**config.mk**
```make
export PLATFORM = asap7
export DESIGN_NAME = bus_arbiter_flat
export DESIGN_NICKNAME = d
export VERILOG_FILES = /design/src/rtl/bus_pkg.sv /design/src/rtl/bus_arbiter_if.sv /design/src/rtl/rr_picker.sv /design/src/rtl/bus_arbiter.sv /design/src/flat_wrapper.sv
export SDC_FILE = /design/constraint.sdc
export NUM_CORES = 1
export LEC_CHECK = 0
export ABC_AREA = 1
export BUFFER_PORTS_ARGS = -buffer_cell BUFx2_ASAP7_75t_R
export CAP_MARGIN = 20
export CORE_MARGIN = 1
export CORE_UTILIZATION = 55
export CORNER = TC
export CTS_CLUSTER_DIAMETER = 50
export DETAILED_ROUTE_END_ITERATION = 8
export PLACE_DENSITY = 0.76
export SLEW_MARGIN = 40
export SYNTH_ARGS = -nofsm -noshare
export SYNTH_HDL_FRONTEND = slang
export SYNTH_SLANG_ARGS = --single-unit
```
**constraint.sdc**
```tcl
# times in ps, capacitances in fF
create_clock -name clk -period 515 [get_ports clk]
set_input_delay 51.5 -clock clk [delete_from_list [all_inputs] [get_ports clk]]
set_output_delay 51.5 -clock clk [all_outputs]
set_load 0.5 [all_outputs]
```
**src/rtl/bus_pkg.sv**
```systemverilog
// Shared types and constants for the OR-bus arbiter.
package bus_pkg;

  // Arbiter sequencing states
  typedef enum logic [1:0] {
    IDLE       = 2'd0,
    GRANTED    = 2'd1,
    ACTIVE     = 2'd2,
    TURNAROUND = 2'd3
  } arb_state_t;

  // Dead cycles inserted after a grant is released so OR-bus drivers can let go
  localparam int TURNAROUND_CYCLES   = 1;
  localparam int DEFAULT_NUM_MASTERS = 4;

endpackage

```
**src/rtl/bus_arbiter_if.sv**
```systemverilog
// Arbitration and OR-bus status signals between the masters/bus and the arbiter.
interface bus_arbiter_if #(
  parameter int NUM_MASTERS = bus_pkg::DEFAULT_NUM_MASTERS,
  parameter int OWNER_W     = $clog2(NUM_MASTERS)
);

  logic [NUM_MASTERS-1:0] arb_request_i;
  logic [NUM_MASTERS-1:0] arb_grant_o;
  logic                   bus_beginTransaction_i;
  logic                   bus_endTransaction_i;
  logic                   bus_error_i;
  logic                   bus_busy_i;
  logic [OWNER_W-1:0]     bus_owner_o;
  logic                   bus_owned_o;
  logic                   arb_timeout_o;

  // Arbiter side
  modport slave (
    input  arb_request_i, bus_beginTransaction_i, bus_endTransaction_i,
           bus_error_i, bus_busy_i,
    output arb_grant_o, bus_owner_o, bus_owned_o, arb_timeout_o
  );

  // Requester / bus side
  modport master (
    output arb_request_i, bus_beginTransaction_i, bus_endTransaction_i,
           bus_error_i, bus_busy_i,
    input  arb_grant_o, bus_owner_o, bus_owned_o, arb_timeout_o
  );

endinterface

```
**src/rtl/rr_picker.sv**
```systemverilog
// Combinational round-robin pick: first set request at or above ptr, wrapping.
module rr_picker #(
  parameter int NUM_MASTERS = bus_pkg::DEFAULT_NUM_MASTERS,
  parameter int OWNER_W     = $clog2(NUM_MASTERS)
) (
  input  logic [NUM_MASTERS-1:0] req,
  input  logic [OWNER_W-1:0]     ptr,
  output logic                   found,
  output logic [OWNER_W-1:0]     idx
);

  localparam logic [OWNER_W:0] N_W = (OWNER_W+1)'(NUM_MASTERS);

  logic [2*NUM_MASTERS-1:0] dbl;
  logic [NUM_MASTERS-1:0]   rot;
  logic [OWNER_W:0]         off;
  logic [OWNER_W:0]         sum;

  assign dbl   = {req, req};
  assign found = |req;

  // Rotate the doubled vector so bit 0 is the pointer position, then take the lowest set bit
  always_comb begin
    rot = '0;
    off = '0;
    sum = '0;
    idx = '0;
    for (int k = 0; k < NUM_MASTERS; k++) begin
      rot[k] = dbl[int'(ptr) + k];
    end
    for (int k = NUM_MASTERS-1; k >= 0; k--) begin
      if (rot[k]) off = (OWNER_W+1)'(k);
    end
    sum = {1'b0, ptr} + off;
    idx = (sum >= N_W) ? OWNER_W'(sum - N_W) : OWNER_W'(sum);
  end

endmodule

```
**src/rtl/bus_arbiter.sv**
```systemverilog
// Round-robin arbiter for the shared OR-bus: grant, hold through the transaction,
// revoke unused grants, and insert a turnaround cycle before re-arbitrating.
module bus_arbiter
  import bus_pkg::*;
#(
  parameter int NUM_MASTERS    = DEFAULT_NUM_MASTERS,
  parameter int OWNER_W        = $clog2(NUM_MASTERS),
  parameter int TIMEOUT_CYCLES = 16
) (
  input  logic          clk,
  input  logic          rst_n,
  bus_arbiter_if.slave  bif
);

  arb_state_t             state_q, state_d;
  logic [NUM_MASTERS-1:0] grant_q, grant_d;
  logic [OWNER_W-1:0]     owner_q, owner_d;
  logic                   owned_q, owned_d;
  logic                   timeout_q, timeout_d;
  logic [OWNER_W-1:0]     ptr_q, ptr_d;
  // Shared counter: grant-unused cycles in GRANTED, dead cycles in TURNAROUND
  logic [7:0]             cnt_q, cnt_d;

  logic                   pick_found;
  logic [OWNER_W-1:0]     pick_idx;

  rr_picker #(
    .NUM_MASTERS (NUM_MASTERS),
    .OWNER_W     (OWNER_W)
  ) u_pick (
    .req   (bif.arb_request_i),
    .ptr   (ptr_q),
    .found (pick_found),
    .idx   (pick_idx)
  );

  // Next-state and registered-output logic
  always_comb begin
    state_d   = state_q;
    grant_d   = grant_q;
    owner_d   = owner_q;
    owned_d   = owned_q;
    timeout_d = 1'b0;
    ptr_d     = ptr_q;
    cnt_d     = cnt_q;
    unique case (state_q)
      IDLE: begin
        // Busy bus blocks arbitration entirely; requests simply wait
        if (pick_found && !bif.bus_busy_i) begin
          grant_d = NUM_MASTERS'(1) << pick_idx;
          owner_d = pick_idx;
          owned_d = 1'b1;
          ptr_d   = (pick_idx == OWNER_W'(NUM_MASTERS-1)) ? '0 : pick_idx + 1'b1;
          cnt_d   = '0;
          state_d = GRANTED;
        end
      end
      GRANTED: begin
        // begin beats a simultaneous timeout
        if (bif.bus_beginTransaction_i) begin
          state_d = ACTIVE;
        end else if (cnt_q == 8'(TIMEOUT_CYCLES-1)) begin
          grant_d   = '0;
          owned_d   = 1'b0;
          timeout_d = 1'b1;
          cnt_d     = '0;
          state_d   = TURNAROUND;
        end else begin
          cnt_d = cnt_q + 8'd1;
        end
      end
      ACTIVE: begin
        // No timeout here; repeated begin strobes are ignored
        if (bif.bus_endTransaction_i || bif.bus_error_i) begin
          grant_d = '0;
          owned_d = 1'b0;
          cnt_d   = '0;
          state_d = TURNAROUND;
        end
      end
      TURNAROUND: begin
        if (cnt_q == 8'(TURNAROUND_CYCLES-1)) begin
          cnt_d   = '0;
          state_d = IDLE;
        end else begin
          cnt_d = cnt_q + 8'd1;
        end
      end
      default: state_d = IDLE;
    endcase
  end

  // State and output registers; reset drops any grant immediately
  always_ff @(posedge clk or negedge rst_n) begin
    if (!rst_n) begin
      state_q   <= IDLE;
      grant_q   <= '0;
      owner_q   <= '0;
      owned_q   <= 1'b0;
      timeout_q <= 1'b0;
      ptr_q     <= '0;
      cnt_q     <= '0;
    end else begin
      state_q   <= state_d;
      grant_q   <= grant_d;
      owner_q   <= owner_d;
      owned_q   <= owned_d;
      timeout_q <= timeout_d;
      ptr_q     <= ptr_d;
      cnt_q     <= cnt_d;
    end
  end

  assign bif.arb_grant_o   = grant_q;
  assign bif.bus_owner_o   = owner_q;
  assign bif.bus_owned_o   = owned_q;
  assign bif.arb_timeout_o = timeout_q;

endmodule

```
**src/flat_wrapper.sv**
```systemverilog
// flat-port wrapper written by rule: the top's interface ports become plain ports
module bus_arbiter_flat import bus_pkg::*;
#(
  parameter int NUM_MASTERS    = DEFAULT_NUM_MASTERS,
  parameter int OWNER_W        = $clog2(NUM_MASTERS),
  parameter int TIMEOUT_CYCLES = 16
)
  (clk, rst_n, bif_arb_request_i, bif_bus_beginTransaction_i, bif_bus_endTransaction_i, bif_bus_error_i, bif_bus_busy_i, bif_arb_grant_o, bif_bus_owner_o, bif_bus_owned_o, bif_arb_timeout_o);
  bus_arbiter_if #(.NUM_MASTERS(NUM_MASTERS), .OWNER_W(OWNER_W)) bif_i ();
  input  logic clk;
  input  logic rst_n;
  input wire logic [$bits(bif_i.arb_request_i)-1:0] bif_arb_request_i;
  input wire logic [$bits(bif_i.bus_beginTransaction_i)-1:0] bif_bus_beginTransaction_i;
  input wire logic [$bits(bif_i.bus_endTransaction_i)-1:0] bif_bus_endTransaction_i;
  input wire logic [$bits(bif_i.bus_error_i)-1:0] bif_bus_error_i;
  input wire logic [$bits(bif_i.bus_busy_i)-1:0] bif_bus_busy_i;
  output wire logic [$bits(bif_i.arb_grant_o)-1:0] bif_arb_grant_o;
  output wire logic [$bits(bif_i.bus_owner_o)-1:0] bif_bus_owner_o;
  output wire logic [$bits(bif_i.bus_owned_o)-1:0] bif_bus_owned_o;
  output wire logic [$bits(bif_i.arb_timeout_o)-1:0] bif_arb_timeout_o;
  assign bif_i.arb_request_i = bif_arb_request_i;
  assign bif_i.bus_beginTransaction_i = bif_bus_beginTransaction_i;
  assign bif_i.bus_endTransaction_i = bif_bus_endTransaction_i;
  assign bif_i.bus_error_i = bif_bus_error_i;
  assign bif_i.bus_busy_i = bif_bus_busy_i;
  assign bif_arb_grant_o = bif_i.arb_grant_o;
  assign bif_bus_owner_o = bif_i.bus_owner_o;
  assign bif_bus_owned_o = bif_i.bus_owned_o;
  assign bif_arb_timeout_o = bif_i.arb_timeout_o;
  bus_arbiter #(.NUM_MASTERS(NUM_MASTERS), .OWNER_W(OWNER_W), .TIMEOUT_CYCLES(TIMEOUT_CYCLES)) u_core (.clk(clk), .rst_n(rst_n), .bif(bif_i));
endmodule
```
**asap7_excerpts/config.mk**
```make
# Some lines of asap7/config.mk
# A value set with ?= is a default, which the design's own settings replace.
export DONT_USE_CELLS          = *x1p*_ASAP7* *xp*_ASAP7*
export DONT_USE_CELLS          += SDF* ICG*
export IO_PLACER_H             ?= M4
export IO_PLACER_V             ?= M5
export MIN_ROUTING_LAYER       ?= M2
export MIN_CLK_ROUTING_LAYER   ?= M4
export MAX_ROUTING_LAYER       ?= M7
```
**asap7_excerpts/tech.lef**
```lef
# Some lines of asap7/lef/asap7_tech_1x_201209.lef
LAYER M1
  TYPE ROUTING ;
  DIRECTION VERTICAL ;
  PITCH 0.036 ;
  WIDTH 0.018 ;
END M1
LAYER M2
  TYPE ROUTING ;
  DIRECTION HORIZONTAL ;
  WIDTH 0.018 ;
  PITCH 0.045 0.036 ;
END M2
LAYER M3
  TYPE ROUTING ;
  DIRECTION VERTICAL ;
  PITCH 0.036 ;
  WIDTH 0.018 ;
END M3
LAYER M4
  TYPE ROUTING ;
  DIRECTION HORIZONTAL ;
  PITCH 0.048 ;
  WIDTH 0.024 ;
END M4
LAYER M5
  TYPE ROUTING ;
  DIRECTION VERTICAL ;
  PITCH 0.048 ;
  WIDTH 0.024 ;
END M5
LAYER M6
  TYPE ROUTING ;
  DIRECTION HORIZONTAL ;
  PITCH 0.064 ;
  WIDTH 0.032 ;
END M6
LAYER M7
  TYPE ROUTING ;
  DIRECTION VERTICAL ;
  PITCH 0.064 ;
  WIDTH 0.032 ;
  TYPE ROUTING ;
  DIRECTION VERTICAL ;
END M7
# Some lines of asap7/lef/asap7sc7p5t_28_R_1x_220121a.lef
SITE asap7sc7p5t
  CLASS CORE ;
  SIZE 0.054 BY 0.270 ;
END asap7sc7p5t
```
**asap7_excerpts/setRC.tcl**
```tcl
# Some lines of asap7/setRC.tcl
# kohm/um and fF/um, for estimates until the routed wires are extracted.
set_layer_rc -layer M2 -resistance 4.62311E-02 -capacitance 1.84542E-01
set_layer_rc -layer M3 -resistance 3.63251E-02 -capacitance 1.53955E-01
set_layer_rc -layer M4 -resistance 2.03083E-02 -capacitance 1.89434E-01
set_layer_rc -layer M5 -resistance 1.93005E-02 -capacitance 1.71593E-01
set_layer_rc -layer M6 -resistance 1.18619E-02 -capacitance 1.76146E-01
set_layer_rc -layer M7 -resistance 1.25311E-02 -capacitance 1.47030E-01
set_wire_rc -signal -resistance 3.23151E-02 -capacitance 1.73323E-01
set_wire_rc -clock -resistance 5.13971E-02 -capacitance 1.44549E-01
```
**asap7_excerpts/cells.lib**
```liberty
/* Excerpt of the cell library that the flow read, with its values unchanged. Cells: for some kinds
   of gate, the type with the most instances after synthesis of run 1. Some cells of the worst setup
   path after synthesis of run 1 are included. Delay tables are given for some arcs of that path. Of
   an arc's conditions, only those that set its delay on the path are kept. The other tables are
   samples, cut to their first index points. Units and nominal conditions, the same in each file,
   are given once. Other cells, attributes and tables are omitted. */
/* asap7/lib/NLDM/asap7sc7p5t_INVBUF_RVT_TT_nldm_220122.lib.gz */
library (asap7sc7p5t_INVBUF_RVT_TT_nldm_211120) {
  delay_model : table_lookup;
  capacitive_load_unit (1,ff);
  leakage_power_unit : "1pW";
  time_unit : "1ps";
  voltage_unit : "1V";
  nom_temperature : 25;
  nom_voltage : 0.7;
  operating_conditions (PVT_0P7V_25C) {
    process : 1;
    temperature : 25;
    voltage : 0.7;
  }
  lu_table_template (delay_template_7x7_x1) {
    variable_1 : input_net_transition;
    variable_2 : total_output_net_capacitance;
  }
  cell (INVx1_ASAP7_75t_R) {
    area : 0.04374;
    leakage_power () {
      value : 51.1588;
    }
    pin (Y) {
      direction : output;
      function : "!A";
    }
    pin (A) {
      direction : input;
      capacitance : 0.619928;
      rise_capacitance : 0.619928;
      fall_capacitance : 0.619647;
    }
  }
  cell (INVx3_ASAP7_75t_R) {
    area : 0.0729;
    pin (Y) {
      direction : output;
      function : "!A";
      timing () {
        related_pin : "A";
        timing_sense : negative_unate;
        timing_type : combinational;
        cell_fall (delay_template_7x7_x1) {
          index_1 ("5, 10, 20, 40, 80, 160, 320");
          index_2 ("1.44, 2.88, 5.76, 11.52, 23.04, 46.08, 92.16");
          values ( \
            "5.02483, 6.60537, 9.76791, 16.0529, 28.5313, 53.49, 103.442", \
            "6.43062, 8.34563, 11.4836, 17.7814, 30.2874, 55.1746, 105.261", \
            "8.38607, 10.9878, 14.9703, 21.4408, 33.7908, 58.6813, 108.671", \
            "10.9016, 14.5221, 19.9901, 28.1584, 40.9919, 65.9456, 115.663", \
            "14.0775, 19.1248, 26.7309, 38.0251, 54.6368, 79.9239, 129.536", \
            "18.0532, 24.9279, 35.4328, 51.2369, 74.2073, 107.778, 158.647", \
            "22.4354, 31.8208, 46.311, 68.1924, 99.9926, 145.174, 213.178" \
          );
        }
      }
    }
    pin (A) {
      direction : input;
      capacitance : 1.76686;
      rise_capacitance : 1.76574;
      fall_capacitance : 1.76686;
    }
  }
}
/* asap7/lib/NLDM/asap7sc7p5t_OA_RVT_TT_nldm_211120.lib.gz */
library (asap7sc7p5t_OA_RVT_TT_nldm_211120) {
  cell (OAI21x1_ASAP7_75t_R) {
    area : 0.11664;
    leakage_power () {
      value : 140.085;
    }
    pin (Y) {
      direction : output;
      function : "(!A1 * !A2) + (!B)";
    }
    pin (A1) {
      direction : input;
      capacitance : 1.1124;
      rise_capacitance : 1.1124;
      fall_capacitance : 1.09705;
    }
    pin (A2) {
      direction : input;
      capacitance : 0.952497;
      rise_capacitance : 0.952497;
      fall_capacitance : 0.952422;
    }
    pin (B) {
      direction : input;
      capacitance : 1.25069;
      rise_capacitance : 1.24855;
      fall_capacitance : 1.25069;
    }
  }
}
/* asap7/lib/NLDM/asap7sc7p5t_SEQ_RVT_TT_nldm_220123.lib */
library (asap7sc7p5t_SEQ_RVT_TT_nldm_220123) {
  power_lut_template (passive_power_template_7x1) {
    variable_1 : input_transition_time;
  }
  cell (DFFASRHQNx1_ASAP7_75t_R) {
    area : 0.37908;
    leakage_power () {
      value : 288.555;
    }
    pin (QN) {
      direction : output;
      function : "IQN";
    }
    pin (CLK) {
      direction : input;
      capacitance : 0.462899;
      rise_capacitance : 0.462899;
      fall_capacitance : 0.461096;
      internal_power () {
        when : "(!D * !RESETN * !SETN * !QN)";
        rise_power (passive_power_template_7x1) {
          index_1 ("5, 10");
          values ( \
            "0.267014, 0.264108" \
          );
        }
      }
    }
    pin (D) {
      direction : input;
      capacitance : 0.561679;
      rise_capacitance : 0.561679;
      fall_capacitance : 0.558755;
    }
    pin (RESETN) {
      direction : input;
      capacitance : 0.73979;
      rise_capacitance : 0.73979;
      fall_capacitance : 0.737324;
    }
    pin (SETN) {
      direction : input;
      capacitance : 1.07945;
      rise_capacitance : 1.07724;
      fall_capacitance : 1.07945;
    }
    ff (IQN,IQNN) {
      clear : "!SETN";
      clocked_on : "CLK";
      next_state : "!D";
      preset : "!RESETN";
    }
  }
}
/* asap7/lib/NLDM/asap7sc7p5t_SIMPLE_RVT_TT_nldm_211120.lib.gz */
library (asap7sc7p5t_SIMPLE_RVT_TT_nldm_211120) {
  lu_table_template (delay_template_7x7_x1) {
    variable_1 : input_net_transition;
    variable_2 : total_output_net_capacitance;
  }
  cell (NAND2x1_ASAP7_75t_R) {
    area : 0.08748;
    leakage_power () {
      value : 91.2355;
    }
    pin (Y) {
      direction : output;
      function : "(!A) + (!B)";
    }
    pin (A) {
      direction : input;
      capacitance : 0.990183;
      rise_capacitance : 0.990183;
      fall_capacitance : 0.953971;
    }
    pin (B) {
      direction : input;
      capacitance : 0.990331;
      rise_capacitance : 0.988843;
      fall_capacitance : 0.990331;
    }
  }
  cell (NOR2x1_ASAP7_75t_R) {
    area : 0.08748;
    leakage_power () {
      value : 82.0628;
    }
    pin (Y) {
      direction : output;
      function : "(!A * !B)";
    }
    pin (A) {
      direction : input;
      capacitance : 1.00136;
      rise_capacitance : 0.963743;
      fall_capacitance : 1.00136;
    }
    pin (B) {
      direction : input;
      capacitance : 1.01718;
      rise_capacitance : 1.01718;
      fall_capacitance : 1.01471;
    }
  }
  cell (NOR2x2_ASAP7_75t_R) {
    area : 0.1458;
    pin (Y) {
      direction : output;
      function : "(!A * !B)";
      timing () {
        related_pin : "A";
        timing_sense : negative_unate;
        timing_type : combinational;
        cell_fall (delay_template_7x7_x1) {
          index_1 ("5, 10, 20, 40, 80, 160, 320");
          index_2 ("1.44, 2.88, 5.76, 11.52, 23.04, 46.08, 92.16");
          values ( \
            "8.76278, 11.2455, 16.0231, 25.4734, 44.2764, 81.7924, 156.787", \
            "10.4477, 12.9059, 17.7242, 27.2258, 45.9804, 83.4659, 158.431", \
            "13.5865, 16.426, 21.2654, 30.7164, 49.3939, 86.9304, 161.945", \
            "18.053, 21.9103, 27.9938, 37.7915, 56.8479, 94.0475, 168.771", \
            "24.284, 29.2631, 37.7358, 50.7992, 71.1425, 108.77, 183.167", \
            "32.8852, 39.7277, 51.1371, 69.0059, 96.1744, 137.75, 212.391", \
            "44.9719, 53.9471, 69.1675, 93.7369, 130.099, 186.405, 269.296" \
          );
        }
      }
    }
    pin (A) {
      direction : input;
      capacitance : 1.93079;
      rise_capacitance : 1.86264;
      fall_capacitance : 1.93079;
    }
    pin (B) {
      direction : input;
      capacitance : 2.05083;
      rise_capacitance : 2.05083;
      fall_capacitance : 2.04352;
    }
  }
  cell (XOR2x2_ASAP7_75t_R) {
    area : 0.16038;
    pin (Y) {
      direction : output;
      function : "(A * !B) + (!A * B)";
      timing () {
        related_pin : "A";
        timing_sense : negative_unate;
        timing_type : combinational;
        when : "B";
        cell_rise (delay_template_7x7_x1) {
          index_1 ("5, 10, 20, 40, 80, 160, 320");
          index_2 ("1.44, 2.88, 5.76, 11.52, 23.04, 46.08, 92.16");
          values ( \
            "32.1664, 35.9781, 42.4961, 54.3811, 77.389, 123.055, 214.219", \
            "33.7981, 37.603, 44.1245, 56.008, 79.0165, 124.686, 215.851", \
            "37.0541, 40.8184, 47.3287, 59.2474, 82.2672, 127.932, 219.091", \
            "42.2355, 46.0374, 52.5525, 64.4496, 87.4534, 133.127, 224.293", \
            "49.7168, 53.4988, 60.0022, 71.8853, 94.9062, 140.581, 231.742", \
            "60.4818, 64.2792, 70.7983, 82.6947, 105.759, 151.316, 242.581", \
            "75.8531, 79.6903, 86.2592, 98.2232, 121.258, 166.924, 257.978" \
          );
        }
      }
    }
    pin (A) {
      direction : input;
      capacitance : 0.920837;
      rise_capacitance : 0.839147;
      fall_capacitance : 0.920837;
    }
    pin (B) {
      direction : input;
      capacitance : 0.972031;
      rise_capacitance : 0.972031;
      fall_capacitance : 0.964337;
    }
  }
}
```
Yosys cells after proc, flatten, opt, wreduce, memory -nomap -nowiden
Index checks and enable logic that the tools add are counted.

operators by class
  add/sub/neg operators = 7
  magnitude comparators = 5
  muxes and demuxes = 42
  eq/ne operators = 11
  reduce and logical (&&, ||, !) cells = 11
  shifts and indexed selects = 1

operators by type and width
  operator               number
  $mux W8                5
  $pmux W8 S4            1
  $mux W2                8
  $mux W4                4
  $mux W1                14
  $lt A3 B4 Y1 const B   3
  $pmux W4 S3            1
  $bmux W1 S3            3
  $mux W3                3
  $add A8 B1 Y8 const B  1
  $eq A8 B4 Y1 const B   1
  $logic_not A8 Y1       1
  $ne A2 B1 Y1 const B   4
  $pmux W2 S4            1
  $add A2 B2 Y3 const B  2
  $eq A2 B2 Y1 const B   3
  $reduce_and A5 Y1      1
  $lt A2 B4 Y1 const B   1
  $reduce_and A4 Y1      1
  $reduce_or A4 Y1       1
  $shl A1 B2 Y4 const A  1
  $add A2 B1 Y3 const B  1
  $add A2 B3 Y3          1
  $ge A3 B3 Y1 const B   1
  14 further kinds       14

storage, ports and cells
  bits in registers = 20
  logic and storage cells = 84
  input bits = 10
  output and inout bits = 8

Longest topological paths before layout
Gate-level depths: netlist of run 1.

  word-level depth = 14
  depth in mapped cells = 11

Cells and area by module
A second synthesis of run 1 with hierarchy kept.

unflattened totals
  cells, all modules = 201
  area total of the unflattened synthesis = 25.398 um2

modules (own cells, without submodules)
  module       area each (um2)  instances  cells an instance
  bus_arbiter  18.735           1          140
  rr_picker    6.663            1          61

Worst setup path before layout of run 1
No wires, ideal clock.

  path type = register -> register
  start = register u_core.ptr_q[0]
  end = register u_core.grant_q[0] (netlist: u_core.bif.arb_grant_o[0])
  slack = 206.5 ps
  arrival = 283.2 ps
  cell stages (with the launch flop) = 11
  period minus slack after synthesis = 308.5 ps
  library setup time = 25.3 ps
  cell sequence = DFFASRHQNx1 -> INVx3 -> NOR2x2 -> NOR2x1 -> NOR2x2 -> NOR2x2 -> NAND2x1 -> AOI21x1 -> XOR2x2 -> OAI21x1 -> OAI21x1

between the ends
  cells in the longest elaborated chain, start to end = 14
  elaborated cells on any way between the ends = 25

RTL lines
  element                                        RTL line            source
  start, declared                                bus_arbiter.sv:20   logic [OWNER_W-1:0] ptr_q, ptr_d;
  start signal, assigned                         bus_arbiter.sv:109  ptr_q <= ptr_d;
  $add A2 B2 Y3                                  rr_picker.sv:29     rot[k] = dbl[int'(ptr) + k];
  $bmux W1 S3                                    rr_picker.sv:29
  $mux W1 (not written as such) (2 in a row)     rr_picker.sv:29
  $mux W2                                        rr_picker.sv:32     if (rot[k]) off = (OWNER_W+1)'(k);
  $mux W3 (3 in a row)                           rr_picker.sv:32
  $add A2 B3 Y3 (*)                              rr_picker.sv:34     sum = {1'b0, ptr} + off;
  $ge A3 B3 Y1 or $sub A2 B1 Y2 (tied branches)  rr_picker.sv:35     idx = (sum >= N_W) ? OWNER_W'(sum - N_W) : OWNER_W'(sum);
  $mux W2 (*)                                    rr_picker.sv:35
  $shl A1 B2 Y4 (*)                              bus_arbiter.sv:50   grant_d = NUM_MASTERS'(1) << pick_idx;
  $mux W4 (*)                                    bus_arbiter.sv:49   if (pick_found && !bif.bus_busy_i) begin
  $pmux W4 S3 (*)                                bus_arbiter.sv:46   unique case (state_q)
  end signal, assigned                           bus_arbiter.sv:105  grant_q <= grant_d;
  end, declared                                  bus_arbiter.sv:16   logic [NUM_MASTERS-1:0] grant_q, grant_d;

Every way passes the cells marked *; elsewhere a longest branch is shown, timed or not. The select of a mux whose other input is x is not followed.
A chain may end at the register's enable or synchronous reset.

Worst setup path in the final report of run 1
  start = register u_core.ptr_q[0]
  end = register u_core.grant_q[2] (netlist: u_core.bif.arb_grant_o[2])

The elaborated chain is that of the path after synthesis.

The excerpt's cells in the synthesized netlist of run 1
cells by type
  cell                           number  area of all instances (um2)
  INVx1                          25      1.094
  OAI21x1                        21      2.449
  DFFASRHQNx1                    20      7.582
  NAND2x1                        19      1.662
  NOR2x1                         19      1.662
  NOR2x2                         11      1.604
  XOR2x2                         5       0.802
  INVx3                          1       0.073
  types not in the excerpt (20)  70      7.800
  all cells                      191     24.728

Worst setup path after synthesis of run 1, arc by arc
No wires, ideal clock.

start of the path
  path type = register -> register
  clock arrival at the launching flip-flop = 0.0 ps

arc by arc
  cell         timing arc  edges       input slew (ps)  fanout  load (fF)  cell delay (ps)
  DFFASRHQNx1  CLK->QN     rise->rise  0.0              4       6.02       78.5
  INVx3        A->Y        rise->fall  65.4             6       9.51       30.9
  NOR2x2       B->Y        fall->rise  35.5             3       2.92       19.6
  NOR2x1       B->Y        rise->fall  24.2             1       2.04       18.1
  NOR2x2       B->Y        fall->rise  20.8             2       2.98       16.4
  NOR2x2       A->Y        rise->fall  20.2             2       2.01       14.8
  NAND2x1      B->Y        fall->rise  14.8             1       0.96       12.7
  AOI21x1      A2->Y       rise->fall  18.1             2       1.84       14.1
  XOR2x2       A->Y        fall->rise  20.0             5       6.66       49.2
  OAI21x1      B->Y        rise->fall  34.6             1       0.95       16.1
  OAI21x1      A2->Y       fall->rise  17.5             1       0.56       12.9

end of the path
  arrival = 283.2 ps
  data required time = 489.7 ps
  slack = 206.5 ps

==> summary.md, run 1 <==
| Metric | Value |
|---|---|
| I/O pin count | `18` |
| Crit-path cells | `INVx3, NAND2x1, AOI21x1, NOR2x2, INVx5, NOR2x2, NAND3x2, NAND2x2, NAND2x2, NAND2x1, OAI21x1` |
| Gate count of the mapped netlist | `~190` |
| CP max FO | `13` |
| Switching part of the total power | `42.91%` |
| Fill cells | `245` |
| First-pass GRT wire length | `656 um` |
| Avg WL per Cell | `1.375 um` |
| CTS buffer count | `3` |
| Area grow syn2layout | `12.50%` |
| Fin crit period | `389.2 ps` |
| Seq pwr share | `38.7%` |
| Post-CTS sizing | `0` |
| Pleak | `20.44 nW` |
| Synth top area share | `between 30% and 40%` |
| Avg Inst Size Synth | `0.1295 um2` |
| Status | `finished clean` |
| Yosys reg bits | `20` |
| Req. time, crit path | `about 550 ps` |
| Least-Margin Pin Slew | `155.3 ps` |
| RSZ-0062 raised after global routing | `false` |
| # diodes | `0` |
| CTS Root Cell | `BUFx2` |
| Pwr per Cell Area | `3367 nW/um2` |
| Multi-input logic area | `14.87 um2` |
| Relative slew slack | `51.45%` |
| Core area | `43.04 um2` |
| Worst-path clk slew | `36 ps` |
| CP arrival | `between 400 and 500 ps` |
| CTS tree | `built` |
| Number of global-route vias before repair | `between 1500 and 2000` |
| Internal power | `0.00005345 W` |
| Max frequency | `2570 MHz` |
| Port Buffers | `17` |
| Via/cell ratio | `5.796` |
| Max-cap violations | `0` |
| H-tree depth | `1` |
| Share of cells above drive strength 1 | `26.43%` |
| FF/Latch Area | `7.582 um2` |
| Clock Power Share | `23.4%` |
| Part of the power in combinational logic | `37.9%` |
| Buf/Inv on CP | `2` |
| Die W | `around 8.7 um` |
| Nets | `238` |
| Critical Path Start Type | `flip-flop` |
| Post-Syn Area | `roughly 25 um2` |
| Post-Route Utilization | `64.63%` |
| Row cnt | `24` |
| # hold bufs at CTS | `0` |
| Die height | `8.705 um` |
| Max VDD drop | `0.8296 mV` |
| Final TNS setup | `0 ps` |
| Post-CTS Setup Bufs | `0` |
| Setup Skew | `3.938 ps` |
| Worst-Skew Late Latency | `47 ps` |
| Delay-heaviest family, CP | `simple AND/OR/NAND/NOR gates` |
| Hold Slack | `6.260 ps` |
| Crit. End Element | `flip-flop` |
| Setup violators final | `0` |
| Synth Warn # | `1` |
| Via count | `1594` |
| Clock buffer depth | `2` |
| Initial Util | `a little under three fifths` |
| Total gr overflow | `0` |
| CP max-delay cell | `DFFASRHQNx1` |
| DR iter-0 viols | `18` |
| Clk sinks | `20` |
| P_sw | `0.00004018 W` |
| Crit-path max cell delay | `126 ps` |
| Final wirelength | `about 380 um` |
| Hold Vio Cnt, Final | `0` |
| Largest net degree at the start of global routing | `21` |
| DRC violations left | `0` |
| Top post-synthesis cells by area | `DFFASRHQNx1 31%, OAI21x1 9.9%, NAND2x1 6.7%, NOR2x1 6.7%, NOR2x2 6.5%` |
| Final worst path period share | `75.56%` |
| Detail Route Antenna Nets | `0` |
| Cell taking the most area after synthesis | `DFFASRHQNx1` |
| Type of the worst min-delay path | `input port to asynchronous set/reset pin` |
| Sequential area share after synthesis | `30.66%` |
| Distinct cells, synth | `28` |
| Final slew viol count | `0` |
| 1st-pass router iterations | `2` |
| Final HPWL DP | `310.6 um` |
| Setup CP Type | `flip-flop to flip-flop` |
| Die area | `75.78 um2` |
| GPL Wtd Cong | `0.4991` |
| Gr usage total | `6.565%` |
## final cells by class
class	count	area share, %
inverter	32	5.608
timing repair buffer	17	4.455
tap	48	5.031
sequential	20	27.25
tie	20	3.145
clock buffer	3	0.7862
multi-input combinational	134	53.46
clock inverter	1	0.2621
## worst reg2reg max path: cells and delay by family, from the launching register on
| family | cells | stage delay [ps] |
|---|---|---|
| buf+inv | 2 | 64 |
| flops | 1 | 126 |
| compound gates | 2 | 37 |
| simple gates | 7 | 146 |
## state kept, by name, summed over array words and instances, names as in the netlist
signal                    count
u_core.bif.bus_owner_o        2
u_core.state_q                2
u_core.ptr_q                  2
u_core.cnt_q                  8
u_core.bif.arb_timeout_o      1
u_core.bif.arb_grant_o        4
u_core.bif.bus_owned_o        1
## power by group through the flow
| stage | Combinational, W | Clock [W] | Sequential (W) |
|---|---|---|---|
| 3_5_place_dp | 0.0000356 | 0 | 0.0000374 |
| 6_report | 0.0000355 | 0.0000219 | 0.0000362 |
| 4_1_cts | 0.0000357 | 0.0000223 | 0.0000362 |
| 2_1_floorplan | 0.0000325 | 0 | 0.0000364 |
| 3_3_place_gp | 0.0000356 | 0 | 0.0000374 |
| 5_1_grt | 0.0000375 | 0.0000236 | 0.0000363 |
## path summary, 6_finish.rpt
check,startpoint,to,slack [ps],depth (start not counted)
max,u_core.ptr_q[0]$_DFFE_PN0P_,u_core.bif.arb_grant_o[2]$_DFFE_PN0P_,126,11
min,rst_n,u_core.cnt_q[7]$_DFFE_PN0P_,6,1
max reg2reg,u_core.ptr_q[0]$_DFFE_PN0P_,u_core.bif.arb_grant_o[2]$_DFFE_PN0P_,126,11
min reg2reg,u_core.bif.bus_owned_o$_DFFE_PN0P_,u_core.bif.bus_owned_o$_DFFE_PN0P_,56,1
max in group asynchronous,rst_n,u_core.ptr_q[0]$_DFFE_PN0P_,480,1
min in group clk,bif_bus_beginTransaction_i,u_core.bif.arb_timeout_o$_DFF_PN0_,43,4
## cells in the mapped netlist, drive strengths merged
library cell,n
AOI22,1
AND2,6
DFFASRHQN,20
INV,32
AOI21,12
AOI211,1
AND3,11
OR3,3
OA21,2
XOR2,5
NAND2,23
NOR2,30
AO21,10
TIEHI,1
BUF,4
NOR3,1
XNOR2,1
OAI21,21
OAI22,3
AND4,2
NAND3,2
## placed cells by master (no fill, tap or decap), types with 4 or more instances in the layout
cell and instances:
AND2x2 6, AND3x1 11, AO21x1 9, AOI21x1 12
BUFx2 20, DFFASRHQNx1 20, INVx1 25, INVx2 5
NAND2x1 19, NAND2x2 4, NOR2x1 19, NOR2x2 11
OAI21x1 21, TIEHIx1 20, XOR2x2 5
## per-layer routing
metal  share of wire, %  global-route usage (%)  wire, um  vias to the layer above
M6                    0                       0         0                        0
M3                   49                   12.81       185                       47
M4                  6.6                   1.621        25                       11
M2                   42                   15.88       159                      875
M5                  2.1                   1.471         8                        0
M1                    -                       -         -                      661
M7                    0                       0         0                        -
## stage by stage
step | worst slack, ps | instance area (um2) | total power, W | instances
2_1_floorplan | 206.5 | 25.56 | 0.00006890 | 210
3_3_place_gp | 128.6 | 27.53 | 0.00007298 | 271
3_5_place_dp | 128.4 | 27.53 | 0.00007304 | 271
4_1_cts | 125.4 | 27.82 | 0.00009421 | 275
5_1_grt | 109.8 | 27.82 | 0.00009738 | 275
6_report | 125.8 | 27.82 | 0.00009366 | 275
## logic make-up after synthesis
group	after synthesis	share of synthesized area, %
simple gates	78	33.20
other cells	1	0.1769
buf+inv	36	9.021
flops	20	30.66
xor+xnor	6	3.892
compound gates	50	23.05
(Power assumes the default switching activity.)
==> run 2, diff against run 1 <==
Clock period 515 ps to 380 ps, I/O delays scaled along.
==> run 2 against run 1 <==
Net effect:
- critical path depth is 1 lower
- die area stayed put
- utilization is 0.58 points higher
==> summary.md, run 2 (same netlist as run 1, synthesis figures left out) <==
| Metric | Value |
|---|---|
| Status | `finished clean` |
| Pleak | `around 21 nW` |
| H-tree depth | `1` |
| Final TNS setup | `0 ps` |
| GPL Wtd Cong | `about 0.5` |
| Final worst path period share | `90.82%` |
| Port Buffers | `17` |
| Most frequent cells in the layout | `25 x INVx1, 21 x OAI21x1, 21 x BUFx2` |
| I/O pin count | `18` |
| Fill cells | `248` |
| Area grow syn2layout | `13.50%` |
| # diodes | `0` |
| Die height | `approximately 8.7 um` |
| Req. time, crit path | `413 ps` |
| Setup violators final | `0` |
| Worst-path clk slew | `38 ps` |
| Number of global-route vias before repair | `1523` |
| DR iter-0 viols | `27` |
| Initial Util | `between 50% and 60%` |
| Relative slew slack | `67.52%` |
| Fin crit period | `345.1 ps` |
| Total gr overflow | `0` |
| Final wirelength | `377 um` |
| CP max FO | `10` |
| Hold Vio Cnt, Final | `0` |
| DRC violations left | `0` |
| Row cnt | `24` |
| Largest net degree at the start of global routing | `21` |
| CP arrival | `378 ps` |
| Critical Path Start Type | `flip-flop` |
| Post-CTS sizing | `0` |
| Via count | `1636` |
| First-pass GRT wire length | `657 um` |
| CTS Root Cell | `BUFx2` |
| Worst-Skew Late Latency | `48 ps` |
| Max reg flops | `8` |
| Detail Route Antenna Nets | `0` |
| Clock buffer depth | `2` |
| Core area | `approximately 43 um2` |
| Pre-CTS setup slack | `35.08 ps` |
| Gr usage total | `6.596%` |
| Final HPWL DP | `310.2 um` |
| Via/cell ratio | `5.885` |
| Max-cap violations | `0` |
| Type of the worst min-delay path | `input port to asynchronous set/reset pin` |
| Setup WS post-layout | `around 35 ps` |
| Post-CTS Setup Bufs | `0` |
| Biggest register | `u_core.cnt_q` |
| CTS tree | `built` |
| Die area | `75.78 um2` |
| Share of cells above drive strength 1 | `27.39%` |
| Pwr per Cell Area | `4533 nW/um2` |
| Max frequency | `2898 MHz` |
| RSZ-0062 raised after global routing | `false` |
| # hold bufs at CTS | `1` |
| 1st-pass router iterations | `2` |
| FF/Latch Area | `7.582 um2` |
| Setup CP Type | `flip-flop to flip-flop` |
| Avg WL per Cell | `1.356 um` |
| Die W | `8.705 um` |
| Most common cell after layout, fill and taps aside | `INVx1` |
| Multi-input logic area | `14.87 um2` |
| Nets | `241` |
| Clk sinks | `20` |
| Least-Margin Pin Slew | `between 100 and 150 ps` |
| Crit. End Element | `flip-flop` |
| Setup Skew | `5.453 ps` |
| Final slew viol count | `0` |
| Max VDD drop | `1.273 mV` |
| CTS buffer count | `3` |
run 2: cell count changes in the layout (fill, tap and decap cells not counted):
cell and delta:
BUFx2 +1, BUFx3 +2
run 2: area by class of cell:
class	instances	area share, %
tie cells	20	3.117
clock buffers	3	0.7792
flip-flops and latches	20	27.01
clock inverters	1	0.2597
inverters	32	5.558
multi-input cells	134	52.99
well taps	48	4.987
repair buffers	20	5.299
run 2: through the flow:
stage | power (W) | util, % | cells | hold slack, ps | cell area [um2]
CTS | 0.0001281 | 65.21 | 278 | 8.658 | 28.07
detailed placement | 0.00009920 | 64.36 | 273 | 53.81 | 27.70
global route | 0.0001320 | 65.21 | 278 | 9.133 | 28.07
finish | 0.0001272 | 65.21 | 278 | 8.447 | 28.07
global placement | 0.00009891 | 64.36 | 273 | 53.64 | 27.70
floorplan | 0.00009337 | - | 210 | 16.84 | 25.56
run 2: worst paths after layout:
kind	endpoint	from	slack [ps]	cells after the start
worst max register to register	u_core.bif.arb_grant_o[2]$_DFFE_PN0P_	u_core.ptr_q[0]$_DFFE_PN0P_	35	10
max in group asynchronous	u_core.ptr_q[0]$_DFFE_PN0P_	rst_n	344	2
worst min register to register	u_core.bif.bus_owned_o$_DFFE_PN0P_	u_core.bif.bus_owned_o$_DFFE_PN0P_	56	1
worst min-delay path	u_core.cnt_q[7]$_DFFE_PN0P_	rst_n	8	2
worst max-delay path	u_core.bif.arb_grant_o[2]$_DFFE_PN0P_	u_core.ptr_q[0]$_DFFE_PN0P_	35	10
min in group clk	u_core.bif.arb_timeout_o$_DFF_PN0_	bif_bus_beginTransaction_i	29	4
run 2: where the power goes:
part | leakage [nW] | switching (W) | internal [W]
Clock | 0.281 | 0.0000203 | 0.00000930
Sequential | 3.57 | 0.00000155 | 0.0000467
Combinational | 17.0 | 0.0000327 | 0.0000167
Total | 20.8 | 0.0000545 | 0.0000727
run 2: per-layer routing:
metal / track usage [%] / wire length [um] / up-vias
M1: - / - / 667
M2: 16.98 / 165 / 884
M3: 11.86 / 169 / 73
M4: 1.405 / 32 / 12
M5: 1.923 / 10 / 0
M6: 0 / 0 / 0
M7: 0 / 0 / -
run 2: critical path: stages (launching register included):
cell         delay [ps]
DFFASRHQNx1          84
BUFx3                43
XOR2x2               53
OAI21x1              16
NAND2x1              20
NOR2x2               19
NAND3x2              20
NAND2x2              24
NAND2x2              17
NAND2x1              15
OAI21x1              14
==> run 3, diff against run 2 <==
Settings changed: CORE_UTILIZATION 55 to 45, PLACE_DENSITY 0.76 to 0.65.
Clock period 380 ps to 375 ps, I/O delays scaled along.
==> run 3 against run 2 <==
Net effect:
- total power rose by 7.0%
- critical endpoint is now u_core.bif.bus_owner_o[1]$_DFFE_PN0P_
- combinational power grew 3%
- clock power is 24% higher
==> summary.md, run 3 (same netlist as run 1, synthesis figures left out) <==
| Metric | Value |
|---|---|
| Area grow syn2layout | `14.97%` |
| DRC violations left | `0` |
| Critical Path Start Type | `flip-flop` |
| Row cnt | `27` |
| DR WL M3 | `184 um` |
| Final wirelength | `400 um` |
| Max frequency | `2981 MHz` |
| Relative slew slack | `71.84%` |
| Clock buffer depth | `2` |
| Part of the power in combinational logic | `37.4%` |
| Worst-path clk slew | `36 ps` |
| CTS tree | `built` |
| Type of the worst min-delay path | `input port to asynchronous set/reset pin` |
| Length of routed M4 wiring | `roughly 29 um` |
| Initial Util | `46.19%` |
| GPL Wtd Cong | `0.5258` |
| CTS Root Cell | `BUFx2` |
| Crit-path cells | `BUFx3, INVx3, NAND2x1, AOI21x1, NOR2x2, INVx5, NOR2x2, NAND3x2, NAND2x2, NAND2x2, NAND2x1, AOI21x1` |
| Share of cells above drive strength 1 | `about 28%` |
| Crit. End Element | `flip-flop` |
| Die area | `88.59 um2` |
| CP arrival | `367 ps` |
| Setup Skew | `roughly 5.0 ps` |
| Clk sinks | `20` |
| Req. time, crit path | `between 400 and 500 ps` |
| Status | `finished clean` |
| Final HPWL DP | `321.1 um` |
| Hold Slack | `8.680 ps` |
| Fill cells | `319` |
| Number of global-route vias before repair | `1529` |
| DR iter-0 viols | `47` |
| Post-CTS sizing | `0` |
| H-tree depth | `1` |
| # hold bufs at CTS | `1` |
| Seq pwr share | `35.5%` |
| Post-Route Utilization | `53.10%` |
| Avg WL per Cell | `1.404 um` |
| Setup CP Type | `flip-flop to flip-flop` |
| Crit-path max cell delay | `61 ps` |
| Via/cell ratio | `between 5 and 6` |
| Die W | `9.412 um` |
| DRT M2 WL | `178 um` |
| Final slew viol count | `0` |
| Clock Power Share | `27.1%` |
| Switching part of the total power | `39.99%` |
| Detail Route Antenna Nets | `0` |
| Largest net degree at the start of global routing | `21` |
| Final worst path period share | `between 80% and 90%` |
| Post-CTS Setup Bufs | `0` |
| RSZ-0062 raised after global routing | `false` |
| Max reg flops | `8` |
| P_sw | `0.00005443 W` |
| CTS buffer count | `3` |
| FF/Latch Area | `7.582 um2` |
| Worst-Skew Late Latency | `48 ps` |
| Most common cell after layout, fill and taps aside | `INVx1` |
| First-pass GRT wire length | `~700 um` |
| CP max-delay cell | `DFFASRHQNx1` |
| Multi-input logic area | `14.87 um2` |
| Least-Margin Pin Slew | `90.11 ps` |
| Biggest register | `u_core.cnt_q` |
| Hold Vio Cnt, Final | `0` |
| Final TNS setup | `0 ps` |
| Port Buffers | `17` |
| 1st-pass router iterations | `4` |
| CP max FO | `13` |
| Fin crit period | `around 340 ps` |
| Most frequent cells in the layout | `25 x INVx1, 21 x OAI21x1, 21 x BUFx2` |
| Nets | `242` |
| Core area | `around 54 um2` |
| Max-cap violations | `0` |
| Via count | `around 1600` |
| Max VDD drop | `1.724 mV` |
| I/O pin count | `18` |
| # diodes | `0` |
| Internal power | `0.00008167 W` |
| Gr usage total | `~6%` |
| Setup violators final | `0` |
| Pwr per Cell Area | `approximately 4800 nW/um2` |
| Pleak | `21.10 nW` |
| Total gr overflow | `0` |
| Top Metal Used | `M5` |
| Die height | `9.412 um` |
## run 3: changes by cell type in the layout (fill, tap and decap cells not counted), sizes merged
| cell | delta |
|---|---|
| BUF | +2 |
| INV | -1 |
## run 3: routing by layer
layer | global-route usage, % | vias up
M7 | 0 | -
M2 | 14.76 | 887
M3 | 11.01 | 50
M4 | 1.770 | 10
M6 | 0 | 0
M5 | 1.704 | 0
M1 | - | 669
## run 3: final timing paths
| check | startpoint | to | slack (ps) | cells past startpoint |
|---|---|---|---|---|
| worst max-delay path | u_core.ptr_q[0]$_DFFE_PN0P_ | u_core.bif.bus_owner_o[1]$_DFFE_PN0P_ | 40 | 12 |
| worst min-delay path | rst_n | u_core.cnt_q[7]$_DFFE_PN0P_ | 9 | 2 |
| worst max register to register | u_core.ptr_q[0]$_DFFE_PN0P_ | u_core.bif.bus_owner_o[1]$_DFFE_PN0P_ | 40 | 12 |
| worst min register to register | u_core.bif.arb_grant_o[1]$_DFFE_PN0P_ | u_core.bif.arb_grant_o[1]$_DFFE_PN0P_ | 56 | 1 |
| max in group asynchronous | rst_n | u_core.bif.arb_grant_o[1]$_DFFE_PN0P_ | 337 | 2 |
| min in group clk | bif_bus_beginTransaction_i | u_core.bif.arb_timeout_o$_DFF_PN0_ | 29 | 4 |
## run 3: power groups by stage
stage          sequential [W]  combinational, W   clock, W
2_1_floorplan       0.0000500         0.0000446          0
3_3_place_gp        0.0000500         0.0000509          0
3_5_place_dp        0.0000500         0.0000509          0
4_1_cts             0.0000484         0.0000513  0.0000378
5_1_grt             0.0000484         0.0000536  0.0000398
6_report            0.0000484         0.0000509  0.0000368
## run 3: area by class of cell
| class | count | area share (%) |
|---|---|---|
| inverter | 32 | 5.487 |
| clock buffer | 4 | 1.385 |
| sequential | 20 | 26.67 |
| multi-input combinational | 134 | 52.31 |
| tap | 54 | 5.538 |
| timing repair buffer | 21 | 5.538 |
| tie | 20 | 3.077 |
## run 3: critical path: cells and delay by family, from the launching register on
kind            cells  cell delay, ps
compound gates      2              35
buf+inv             3              83
simple gates        7             138
flops               1              61
## run 3: stage by stage
step	power [W]	setup WS [ps]	std cells	cell area, um2
after floorplan	0.00009462	66.53	210	25.56
after global placement	0.0001009	37.96	280	27.96
after detailed placement	0.0001009	37.27	280	27.96
after CTS	0.0001375	37.78	285	28.43
after global routing	0.0001418	25.40	285	28.43
final	0.0001361	39.56	285	28.43
